--- config.mk ---
export PLATFORM = asap7
export DESIGN_NAME = shreg_seq_ctrl
export DESIGN_NICKNAME = d
export VERILOG_FILES = /design/src/rtl/shreg_seq_ctrl.sv
export SDC_FILE = /design/constraint.sdc
export NUM_CORES = 1
export LEC_CHECK = 0
export ABC_AREA = 1
export ABC_CLOCK_PERIOD_IN_PS = 600
export BUFFER_PORTS_ARGS = -buffer_cell BUFx2_ASAP7_75t_R
export CORE_MARGIN = 1.5
export CORE_UTILIZATION = 53
export CORNER = TC
export DETAILED_ROUTE_END_ITERATION = 10
export GPL_ROUTABILITY_DRIVEN = 0
export HOLD_SLACK_MARGIN = 8.0
export PLACE_DENSITY = 0.87
export SLEW_MARGIN = 30
export SYNTH_ARGS = -nofsm -noshare
export SYNTH_HDL_FRONTEND = slang
export SYNTH_SLANG_ARGS = --single-unit
--- constraint.sdc ---
# times in ps, capacitances in fF
create_clock -name i_clk -period 600 [get_ports i_clk]
set_input_delay 30 -clock i_clk [delete_from_list [all_inputs] [get_ports i_clk]]
set_output_delay 30 -clock i_clk [all_outputs]
set_load 1 [all_outputs]
--- src/rtl/shreg_seq_ctrl.sv ---
// shreg_seq_ctrl: command sequencer for a 4-bit universal shift register.
// On i_start it captures a word and shift count, then parallel-loads the
// register. It then issues the requested number of left or right shifts and
// streams each outgoing bit on o_sout. Completion is flagged by o_done.
// Optional feature macro: SHREG_SEQ_CTRL_ROTATE_EN. When it is defined, a
// captured rotate request feeds the outgoing bit back in as the inserted bit.
module shreg_seq_ctrl #(
    parameter int unsigned WIDTH = 4,
    parameter int unsigned CNT_W = 3
) (
    input  logic             i_clk,
    input  logic             i_rst_n,
    input  logic             i_start,
    input  logic             i_dir,
    input  logic             i_fill,
    input  logic             i_rot,
    input  logic [WIDTH-1:0] i_par,
    input  logic [CNT_W-1:0] i_cnt,
    input  logic [WIDTH-1:0] i_Q,
    output logic [1:0]       o_sel,
    output logic [WIDTH-1:0] o_par,
    output logic             o_il,
    output logic             o_id,
    output logic             o_sout,
    output logic             o_sout_vld,
    output logic             o_busy,
    output logic             o_done
);

    typedef enum logic [1:0] {
        S_IDLE,
        S_LOAD,
        S_SHIFT,
        S_DONE
    } state_t;

    state_t           state;
    state_t           state_nx;
    logic [WIDTH-1:0] par_q;
    logic [CNT_W-1:0] cnt_q;
    logic             dir_q;
    logic             fill_q;
    logic             rot_q;
    logic             rot_en;

`ifdef SHREG_SEQ_CTRL_ROTATE_EN
    assign rot_en = rot_q;
`else
    logic unused_rot;
    assign rot_en     = 1'b0;
    assign unused_rot = rot_q;
`endif

    // State register.
    always_ff @(posedge i_clk or negedge i_rst_n) begin
        if (!i_rst_n) begin
            state <= S_IDLE;
        end else begin
            state <= state_nx;
        end
    end

    // Capture the command in IDLE; count down the remaining shifts in SHIFT.
    always_ff @(posedge i_clk or negedge i_rst_n) begin
        if (!i_rst_n) begin
            par_q  <= '0;
            cnt_q  <= '0;
            dir_q  <= 1'b0;
            fill_q <= 1'b0;
            rot_q  <= 1'b0;
        end else if (state == S_IDLE && i_start) begin
            par_q  <= i_par;
            cnt_q  <= i_cnt;
            dir_q  <= i_dir;
            fill_q <= i_fill;
            rot_q  <= i_rot;
        end else if (state == S_SHIFT) begin
            cnt_q  <= cnt_q - CNT_W'(1);
        end
    end

    // Next-state and Moore output decode from state and the captured command.
    always_comb begin
        state_nx   = state;
        o_sel      = 2'b00;
        o_par      = '0;
        o_il       = 1'b0;
        o_id       = 1'b0;
        o_sout     = 1'b0;
        o_sout_vld = 1'b0;
        o_busy     = 1'b0;
        o_done     = 1'b0;
        case (state)
            S_IDLE: begin
                if (i_start) begin
                    state_nx = S_LOAD;
                end
            end
            S_LOAD: begin
                o_sel    = 2'b01;
                o_par    = par_q;
                o_busy   = 1'b1;
                state_nx = (cnt_q != '0) ? S_SHIFT : S_DONE;
            end
            S_SHIFT: begin
                o_sel      = dir_q ? 2'b11 : 2'b10;
                o_busy     = 1'b1;
                o_sout_vld = 1'b1;
                o_sout     = dir_q ? i_Q[0] : i_Q[WIDTH-1];
                if (dir_q) begin
                    o_il = rot_en ? i_Q[0] : fill_q;
                end else begin
                    o_id = rot_en ? i_Q[WIDTH-1] : fill_q;
                end
                // cnt_q still holds the pre-decrement value here; the last
                // shift is the one that sees 1.
                if (cnt_q <= CNT_W'(1)) begin
                    state_nx = S_DONE;
                end
            end
            S_DONE: begin
                o_busy   = 1'b1;
                o_done   = 1'b1;
                state_nx = S_IDLE;
            end
            default: begin
                state_nx = S_IDLE;
            end
        endcase
    end

endmodule

==> impl_metrics.env, run 1 <==
export IMPL_status="finished clean"
export IMPL_m2_length_um=74
export IMPL_cp_cell_sequence="INVx1, NOR2x1, INVx1, NOR2x1, BUFx2"
export IMPL_yosys_register_bits=11
export IMPL_clk_pin_slew_ps=22
export IMPL_vias=769
export IMPL_synth_top_area_frac=0.400
export IMPL_p_leak_nw=9.35
export IMPL_slew_headroom=0.764
export IMPL_synth_area_top_cells="DFFASRHQNx1 40%, NOR2x1 13%, AO21x2 5.9%, NAND2x1 5.0%, NOR3x1 4.6%"
export IMPL_firstDrtPassIters=4
export IMPL_seq_area_um2=4.17
export IMPL_synthDistinctLibCells=20
export IMPL_synth_top_cell_by_area="DFFASRHQNx1"
export IMPL_post_drt_wl_per_cell_um=1.28
export IMPL_synth_area_um2=10.4
export IMPL_port_buffers=25
export IMPL_io_pins=29
export IMPL_max_clock_freq_ghz=3.42
export IMPL_swShare=0.424
export IMPL_synth_cells=77
export IMPL_synth_compound_area_share=0.165
export IMPL_critPathMaxFanout=5
export IMPL_ys_seq_area_frac=0.400
export IMPL_wl_um=195
export IMPL_ant_nets=0
export IMPL_cts_root_buf="BUFx2"
export IMPL_num_nets_final=140
export IMPL_grt_pass1_wl_um=319
export IMPL_critPathRequiredTime_ps=570
export IMPL_min_delay_path_class="input pin to register"
export IMPL_worstMarginPinSlew_ps=75.6
export IMPL_r2r_slack_ps=366
export IMPL_clkPwrFrac=0.131
export IMPL_grt_pass1_vias=722
export IMPL_clkLatencyLatePin_ps=41
export IMPL_grt_max_degree=16
export IMPL_areaGrowthSynthToFinish_pct=35.8
export IMPL_powerDensity_nw_per_um2=10600
export IMPL_seqPwrFrac=0.340
export IMPL_yosys_area_share_simple=0.337
export IMPL_setup_violations=0
export IMPL_n_antenna_cell=0
export IMPL_drv_slew=0
export IMPL_die_height_um=7.44
export IMPL_place_area_um2=13.1
export IMPL_drive_above_1_share=0.451
export IMPL_syn_area_per_cell_um2=0.135
export IMPL_cts_sinks=11
export IMPL_netSwitchingPower_mw=0.0637
export IMPL_async_reset_ff_frac=1.00
export IMPL_routed_wl_m4_um=16
export IMPL_start_util=0.588
export IMPL_cts_setup_buffers=0
export IMPL_skew_ps=3.07
export IMPL_layout_min_cycle_time_ps=292
export IMPL_synth_xor_area_share=0
export IMPL_rsz0062_at_grt="no"
export IMPL_grt_overflow=0
export IMPL_critical_path_top_delay_family="buffers and inverters"
export IMPL_pwr_share_comb=0.528
export IMPL_crit_buf_inv=3
export IMPL_synth_fa_ha_area_frac=0
export IMPL_maxCapViolations=0
export IMPL_crit_slowest_cell="DFFASRHQNx1"
export IMPL_cp_data_arrival_time_ps=262
export IMPL_fin_area_um2=14.2
export IMPL_highest_layer="M5"
export IMPL_core_um2=17.7
export IMPL_die_area_um2=55.3
export IMPL_htree_levels=1
export IMPL_hold_viol=0
export IMPL_start_kind="register"
export IMPL_multi_input_area_um2=5.23
export IMPL_avgViaCountPerCell=5.06
export IMPL_end_kind="output pin"
export IMPL_synth_comb_area_leader="simple AND/OR/NAND/NOR gates"
export IMPL_crit_type="register to output pin"
export IMPL_ir_drop_v=0.00401
export IMPL_cts_resized=0
export IMPL_die_w_um=7.44
export IMPL_cts_tree="built"
export IMPL_wl_m3_um=93
export IMPL_yosys_warnings=1
export IMPL_synthFlopType="DFFASRHQNx1"
export IMPL_post_route_period_util=0.487
export IMPL_drc_errors=0
export IMPL_fin_tns_setup_ps=0
export IMPL_cts_buffers=3
export IMPL_first_iter_violations=2
export IMPL_grtUsageTotal=0.0442
export IMPL_p_int_mw=0.0866
export IMPL_num_rows=15
export IMPL_detailed_place_hpwl_um=154
export IMPL_cts_path_max_buffers=2
export IMPL_fillCellCount=95
export IMPL_critical_path_max_stage_delay_ps=88
## cell families (layout without fill, tap and decap cells)
group | after synthesis | after routing
simple gates | 35 | 35
compound gates | 16 | 16
buf+inv | 14 | 49
flops | 11 | 11
other cells | 1 | 11
## power groups by stage
stage | registers (mW) | clock network, mW | logic [mW]
finish | 0.0512 | 0.0198 | 0.0794
global route | 0.0520 | 0.0207 | 0.0839
CTS | 0.0512 | 0.0198 | 0.0795
detailed placement | 0.0518 | 0 | 0.0789
global placement | 0.0515 | 0 | 0.0779
floorplan | 0.0487 | 0 | 0.0712
## metrics by stage
stage | power (mW) | util | cells | setup slack, ps | hold slack (ps)
after floorplan | 0.120 | - | 87 | 389 | 8.84
after global placement | 0.129 | 0.738 | 139 | 354 | 33.9
after detailed placement | 0.131 | 0.738 | 139 | 355 | 34.4
after CTS | 0.150 | 0.770 | 145 | 307 | 8.67
after global routing | 0.157 | 0.799 | 152 | 297 | 13.8
final | 0.150 | 0.799 | 152 | 308 | 13.1
## area by class of cell
class / instances / share of cell area
Tie cell: 11 / 0.0340
Clock buffer: 4 / 0.0299
Sequential cell: 11 / 0.295
Timing Repair Buffer: 34 / 0.175
Tap cell: 30 / 0.0618
Inverter: 11 / 0.0350
Multi-Input combinational cell: 51 / 0.370
## worst register-to-register path, stage by stage (launching register included)
cell         delay (ps)
DFFASRHQNx1          88
NAND2x2              38
NOR2x2               41
AND2x2               38
OAI21x1              12
## placed cells by master (no fill, tap or decap), drive strengths merged
master / count
DFFASRHQN: 11
INV: 11
TIEHI: 11
NOR3: 3
OA211: 1
AOI21: 4
NAND2: 8
AND2: 4
AND3: 2
AO21: 8
OR2: 1
NOR2: 17
OAI21: 3
BUF: 38
## what timing repair did
item	in CTS	in global routing
hold buffers	2	7
endpoints found under the hold margin	11	7
endpoints found under the setup margin	0	0
## layer usage
metal  GRT usage  up-vias
M1             -      316
M2        0.0905      396
M3        0.0798       41
M4        0.0232       16
M5        0.0242        0
M6             0        0
M7             0        -
## state kept, by name, indices dropped and copies added (netlist names)
name    flops
par_q       4
cnt_q       3
state       2
dir_q       1
fill_q      1
## cell usage after synthesis, types with 2 or more instances
cell type,instances
INVx1,10
NAND2x2,2
DFFASRHQNx1,11
NOR2x2,2
NOR2x1,15
NAND2x1,6
AO21x2,6
AND3x1,2
AND2x2,4
OAI21x1,3
AOI21x1,4
AO21x1,2
NOR3x1,3
## final timing paths
path                       startpoint  endpoint  cells after the start
max                          state[1]  o_par[0]                      5
min                           i_start  state[0]                      3
max reg2reg                  state[1]  cnt_q[2]                      4
min reg2reg                  cnt_q[2]  cnt_q[2]                      3
max in group asynchronous     i_rst_n  state[0]                      3
min in group asynchronous     i_rst_n  par_q[1]                      3
Note: power is estimated with default switching activity, not from simulation.
==> run 2: changes to the inputs <==
--- a/config.mk
+++ b/config.mk
@@ -5,16 +5,16 @@
 export SDC_FILE = /design/constraint.sdc
 export NUM_CORES = 1
 export LEC_CHECK = 0
-export ABC_AREA = 1
-export ABC_CLOCK_PERIOD_IN_PS = 600
+export ABC_AREA = 0
+export ABC_CLOCK_PERIOD_IN_PS = 250
 export BUFFER_PORTS_ARGS = -buffer_cell BUFx2_ASAP7_75t_R
 export CORE_MARGIN = 1.5
-export CORE_UTILIZATION = 53
+export CORE_UTILIZATION = 43
 export CORNER = TC
 export DETAILED_ROUTE_END_ITERATION = 10
 export GPL_ROUTABILITY_DRIVEN = 0
 export HOLD_SLACK_MARGIN = 8.0
-export PLACE_DENSITY = 0.87
+export PLACE_DENSITY = 0.78
 export SLEW_MARGIN = 30
 export SYNTH_ARGS = -nofsm -noshare
 export SYNTH_HDL_FRONTEND = slang
==> constraint.sdc (replaced) <==
# times in ps, capacitances in fF
create_clock -name i_clk -period 250 [get_ports i_clk]
set_input_delay 12.5 -clock i_clk [delete_from_list [all_inputs] [get_ports i_clk]]
set_output_delay 12.5 -clock i_clk [all_outputs]
set_load 1 [all_outputs]
==> run 2 against run 1 <==
  * Synthesized cell count is 14% lower
  * Setup slack worse by 300 ps
  * Register-to-register slack lost 350 ps
  * Sequential share of layout area up 0.81 points
  * Routed wire length did not move
  * First-iteration DRC count rose to 8.5 times the previous value
  * Core utilization shrank 11 points
  * Highest routed layer unchanged
==> impl_metrics.env, run 2 <==
export IMPL_status="finished clean"
export IMPL_avgViaCountPerCell=5.05
export IMPL_layout_min_cycle_time_ps=239
export IMPL_swShare=0.402
export IMPL_wl_um=195
export IMPL_seqPwrFrac=0.360
export IMPL_syn_area_per_cell_um2=0.143
export IMPL_num_nets_final=139
export IMPL_grt_pass1_vias=790
export IMPL_vias=772
export IMPL_r2r_end="par_q[2]"
export IMPL_clk_pin_slew_ps=21
export IMPL_ant_nets=0
export IMPL_drive_above_1_share=0.496
export IMPL_synth_top_cell_by_area="DFFASRHQNx1"
export IMPL_yosys_warnings=1
export IMPL_reg_largest_list="par_q x4, cnt_q x3, state x2"
export IMPL_netSwitchingPower_mw=0.133
export IMPL_cp_data_arrival_time_ps=227
export IMPL_place_inst=130
export IMPL_powerDensity_nw_per_um2=24000
export IMPL_hold_viol=0
export IMPL_top_register="par_q"
export IMPL_cts_tree="built"
export IMPL_rsz0062_at_grt="no"
export IMPL_start_kind="register"
export IMPL_clkPwrFrac=0.101
export IMPL_cts_root_buf="BUFx2"
export IMPL_critPathRequiredTime_ps=238
export IMPL_drv_slew=0
export IMPL_yosys_area_share_simple=0.217
export IMPL_slew_headroom=0.808
export IMPL_firstDrtPassIters=2
export IMPL_cts_resized=0
export IMPL_grtUsageTotal=0.0416
export IMPL_htree_levels=1
export IMPL_cp_endpoint="o_id"
export IMPL_post_drt_wl_per_cell_um=1.27
export IMPL_synth_comb_area_leader="simple AND/OR/NAND/NOR gates"
export IMPL_grt_overflow=0
export IMPL_clkLatencyLatePin_ps=40
export IMPL_fin_tns_setup_ps=0
export IMPL_yosys_register_bits=11
export IMPL_r2r_slack_ps=19
export IMPL_areaGrowthSynthToFinish_pct=45.6
export IMPL_num_rows=16
export IMPL_synth_area_um2=9.46
export IMPL_drc_errors=0
export IMPL_synth_compound_area_share=0.188
export IMPL_post_route_period_util=0.957
export IMPL_synth_cells=66
export IMPL_end_kind="output pin"
export IMPL_worstMarginPinSlew_ps=61.4
export IMPL_min_delay_path_class="input pin to register"
export IMPL_die_area_um2=59.2
export IMPL_detailed_place_hpwl_um=149
export IMPL_async_reset_ff_frac=1.00
export IMPL_first_iter_violations=17
export IMPL_die_w_um=7.69
export IMPL_critPathMaxFanout=6
export IMPL_p_leak_nw=9.31
export IMPL_cts_path_max_buffers=2
export IMPL_maxCapViolations=0
export IMPL_synth_top_area_frac=0.441
export IMPL_synthDistinctLibCells=22
export IMPL_synth_fa_ha_area_frac=0
export IMPL_max_clock_freq_ghz=4.18
export IMPL_ys_seq_area_frac=0.441
export IMPL_crit_type="register to output pin"
export IMPL_p_int_mw=0.198
export IMPL_ff2ff_path_depth=5
export IMPL_crit_start="state[1]"
export IMPL_port_buffers=25
export IMPL_ir_drop_v=0.00719
export IMPL_final_cell_mix="45 x BUFx2, 11 x NOR2x1, 11 x DFFASRHQNx1, 11 x TIEHIx1, 7 x AO21x1"
export IMPL_start_util=0.472
export IMPL_core_um2=20.1
export IMPL_cts_buffers=3
export IMPL_cts_sinks=11
export IMPL_skew_ps=2.13
export IMPL_io_pins=29
export IMPL_grt_max_degree=15
export IMPL_synth_common_cells="11 x DFFASRHQNx1, 11 x NOR2x1, 7 x AO21x1, 6 x INVx1, 4 x OAI21x1"
export IMPL_synth_xor_area_share=0.0185
export IMPL_n_antenna_cell=0
export IMPL_final_common_cell="BUFx2"
export IMPL_setup_violations=0
export IMPL_die_height_um=7.69
export IMPL_grt_pass1_wl_um=315
export IMPL_stdcell_count=153
export IMPL_largest_reg_flops=4
export IMPL_synth_area_top_cells="DFFASRHQNx1 44%, NOR2x1 10%, AO21x1 6.5%, OAI21x1 4.9%, BUFx6f 4.6%"
export IMPL_reg2reg_from="state[0]"
export IMPL_pwr_share_comb=0.539
export IMPL_synthFlopType="DFFASRHQNx1"
-- run 2: worst min path at each step --
stage / start / end / slack (ps) / cells past startpoint
CTS: i_par[0] / par_q[0] / 8 / 3
detailed placement: i_rst_n / cnt_q[2] / 17 / 1
floorplan: i_rst_n / cnt_q[0] / -9 / 0
global placement: i_rst_n / par_q[1] / 17 / 1
global route: i_par[0] / par_q[0] / 8 / 3
finish: i_par[0] / par_q[0] / 8 / 3
-- run 2: critical path, cell delays in order, from the launching register on --
cell         delay, ps
DFFASRHQNx1         84
INVx3               22
NAND2x2             19
INVx3               17
AND3x1              25
BUFx2               19
-- run 2: area by class of cell --
cell class	instances	area [um2]
Tap cell	32	0.933
Clock buffer	4	0.292
Timing Repair Buffer	46	3.43
Fill cell	120	6.28
Tie cell	11	0.481
Inverter	9	0.467
Multi-Input combinational cell	40	4.01
Sequential cell	11	4.17
-- run 2: logic make-up after synthesis --
group                     after synthesis
DFF                                    11
other                                   1
xor gates and xnor gates                1
and+or+nand+nor                        22
buffers and inverters                  14
AOI/OAI and AO/OA                      17
-- run 2: power groups by stage --
| stage | clock network, mW | logic (mW) | registers, mW |
|---|---|---|---|
| 2_1_floorplan | 0 | 0.152 | 0.111 |
| 4_1_cts | 0.0336 | 0.172 | 0.120 |
| 3_5_place_dp | 0 | 0.158 | 0.125 |
| 6_report | 0.0335 | 0.178 | 0.119 |
| 5_1_grt | 0.0357 | 0.188 | 0.121 |
| 3_3_place_gp | 0 | 0.156 | 0.124 |
-- run 2: layer usage --
metal	wire, um	vias up	GRT usage	share of wire
M1	-	309	-	-
M2	68	404	0.0709	0.35
M3	97	41	0.0885	0.50
M4	16	18	0.0219	0.082
M5	13	0	0.0208	0.067
M6	0	0	0	0
M7	0	-	0	0
-- run 2: what timing repair did --
action	4_1_cts	5_1_grt
setup buffers	1	2
hold buffers	16	0
hold endpoints to repair	21	0
setup endpoints to repair	1	3
gates cloned	0	0
-- run 2: through the flow --
stage	area, um2	utilization	hold WS [ps]	power, mW	worst slack [ps]
2_1_floorplan	9.90	-	-8.66	0.263	56.0
3_3_place_gp	12.1	0.601	16.6	0.280	24.5
3_5_place_dp	12.1	0.601	17.0	0.283	23.1
4_1_cts	13.6	0.678	8.02	0.325	6.34
5_1_grt	13.8	0.687	8.20	0.345	2.08
6_report	13.8	0.687	7.89	0.331	10.8
==> run 3: changes to the inputs <==
--- a/config.mk
+++ b/config.mk
@@ -8,7 +8,7 @@
 export ABC_AREA = 0
 export ABC_CLOCK_PERIOD_IN_PS = 250
 export BUFFER_PORTS_ARGS = -buffer_cell BUFx2_ASAP7_75t_R
-export CORE_MARGIN = 1.5
+export CORE_MARGIN = 0.75
 export CORE_UTILIZATION = 43
 export CORNER = TC
 export DETAILED_ROUTE_END_ITERATION = 10
==> run 3 against run 2 <==
  * Sequential power about the same
  * Critical path type unchanged
  * Largest cell class unchanged
  * First-iteration DRC count decreased by 47%
  * Sequential share of layout area increased by 0.39 points
  * Clock skew increased by 0.29 ps
  * Die area decreased by 35%
  * Power decreased by 2.4%
  * Critical path depth decreased by 1
  * Via count decreased by 2.2%
  * Non-clock buffer count decreased by 3
  * Combinational power decreased by 3%
  * Clock power decreased by 1%
==> impl_metrics.env, run 3 (synthesis gave the netlist of run 2 again) <==
export IMPL_ff2ff_path_depth=5
export IMPL_die_area_um2=38.3
export IMPL_layout_min_cycle_time_ps=229
export IMPL_cp_endpoint="o_par[0]"
export IMPL_avgViaCountPerCell=4.97
export IMPL_grt_max_degree=15
export IMPL_ir_drop_v=0.00604
export IMPL_n_antenna_cell=0
export IMPL_maxCapViolations=0
export IMPL_slew_headroom=0.816
export IMPL_firstDrtPassIters=2
export IMPL_cts_sinks=11
export IMPL_ant_nets=0
export IMPL_grtUsageTotal=0.0635
export IMPL_hold_viol=0
export IMPL_final_cell_mix="43 x BUFx2, 11 x NOR2x1, 11 x DFFASRHQNx1, 11 x TIEHIx1, 7 x AO21x1"
export IMPL_cp_data_arrival_time_ps=217
export IMPL_rsz0062_at_grt="no"
export IMPL_post_route_period_util=0.917
export IMPL_die_w_um=6.19
export IMPL_critPathRequiredTime_ps=238
export IMPL_grt_pass1_vias=776
export IMPL_powerDensity_nw_per_um2=23700
export IMPL_stdcell_count=152
export IMPL_start_util=0.444
export IMPL_reg2reg_from="state[0]"
export IMPL_utilization=0.638
export IMPL_seq_area_um2=4.17
export IMPL_max_clock_freq_ghz=4.36
export IMPL_top_register="par_q"
export IMPL_end_kind="output pin"
export IMPL_core_um2=21.3
export IMPL_largest_reg_flops=4
export IMPL_worstMarginPinSlew_ps=59.0
export IMPL_drc_errors=0
export IMPL_num_rows=17
export IMPL_total_power_mw=0.323
export IMPL_multi_input_area_um2=4.01
export IMPL_m2_length_um=55
export IMPL_areaGrowthSynthToFinish_pct=43.8
export IMPL_r2r_end="dir_q"
export IMPL_crit_start="state[1]"
export IMPL_clkLatencyLatePin_ps=40
export IMPL_num_nets_final=136
export IMPL_cts_path_max_buffers=2
export IMPL_start_kind="register"
export IMPL_grt_overflow=0
export IMPL_skew_ps=2.42
export IMPL_fin_tns_setup_ps=0
export IMPL_clk_pin_slew_ps=20
export IMPL_vias=755
export IMPL_wl_um=171
export IMPL_detailed_place_hpwl_um=128
export IMPL_status="finished clean"
export IMPL_post_drt_wl_per_cell_um=1.13
export IMPL_r2r_slack_ps=22
export IMPL_final_common_cell="BUFx2"
export IMPL_port_buffers=25
export IMPL_setup_violations=0
export IMPL_min_delay_path_class="input pin to register"
export IMPL_reg_largest_list="par_q x4, cnt_q x3, state x2"
export IMPL_place_inst=132
export IMPL_highest_layer="M5"
export IMPL_cts_buffers=3
export IMPL_critPathMaxFanout=7
export IMPL_fillCellCount=126
export IMPL_htree_levels=1
export IMPL_drv_slew=0
export IMPL_routed_wl_m4_um=18
export IMPL_cts_resized=0
export IMPL_die_height_um=6.19
export IMPL_wl_m3_um=87
export IMPL_p_leak_nw=9.09
export IMPL_io_pins=29
export IMPL_cts_tree="built"
export IMPL_grt_pass1_wl_um=292
export IMPL_crit_type="register to output pin"
export IMPL_cts_root_buf="BUFx2"
export IMPL_first_iter_violations=9
export IMPL_drive_above_1_share=0.483
[run 3: cell count changes in the layout (fill, tap and decap cells not counted), sizes merged]
cell,before,now
BUF,50,47
[run 3: metrics by stage]
step           setup slack, ps  hold slack (ps)  area [um2]
6_report                  20.8             8.85        13.6
5_1_grt                   13.6             8.58        13.6
4_1_cts                   21.3             8.29        13.6
3_5_place_dp              22.2             16.8        12.1
3_3_place_gp              26.1             16.1        12.1
2_1_floorplan             56.0            -8.66        9.90
[run 3: timing repair]
action                     in CTS  in global routing
setup endpoints to repair       1                  0
hold endpoints to repair       20                  0
hold buffers                   14                  0
setup buffers                   2                  0
[run 3: cell type report]
type	instances	share of cell area
clock buffers	4	0.0214
flip-flops and latches	11	0.307
repair buffers	43	0.235
well taps	34	0.0729
inverters	9	0.0343
tie cells	11	0.0354
multi-input cells	40	0.295
[run 3: where the power goes]
group,internal [mW],switching (mW),total (mW),leakage (nW)
Sequential,0.0892,0.0277,0.117,1.90
Clock,0.0162,0.0168,0.0330,0.273
Combinational,0.0860,0.0866,0.173,6.91
Total,0.191,0.131,0.323,9.09
[run 3: how the worst min path moves through the flow]
stage	startpoint	end	slack, ps	cells after the start
finish	i_cnt[2]	cnt_q[2]	9	4
floorplan	i_rst_n	cnt_q[0]	-9	0
global route	i_dir	dir_q	9	3
detailed placement	i_rst_n	fill_q	17	1
CTS	i_dir	dir_q	8	3
global placement	i_rst_n	fill_q	16	1
[run 3: metal layers]
layer | GRT usage | up-vias
M7 | 0 | -
M6 | 0 | 0
M5 | 0.0343 | 0
M4 | 0.0284 | 15
M3 | 0.131 | 50
M2 | 0.118 | 388
M1 | - | 302
[run 3: worst max-delay path: stages (launching register included)]
cell and delay (ps):
DFFASRHQNx1 74, BUFx3 33, NAND2x2 28, NOR2x1 17, BUFx2 22
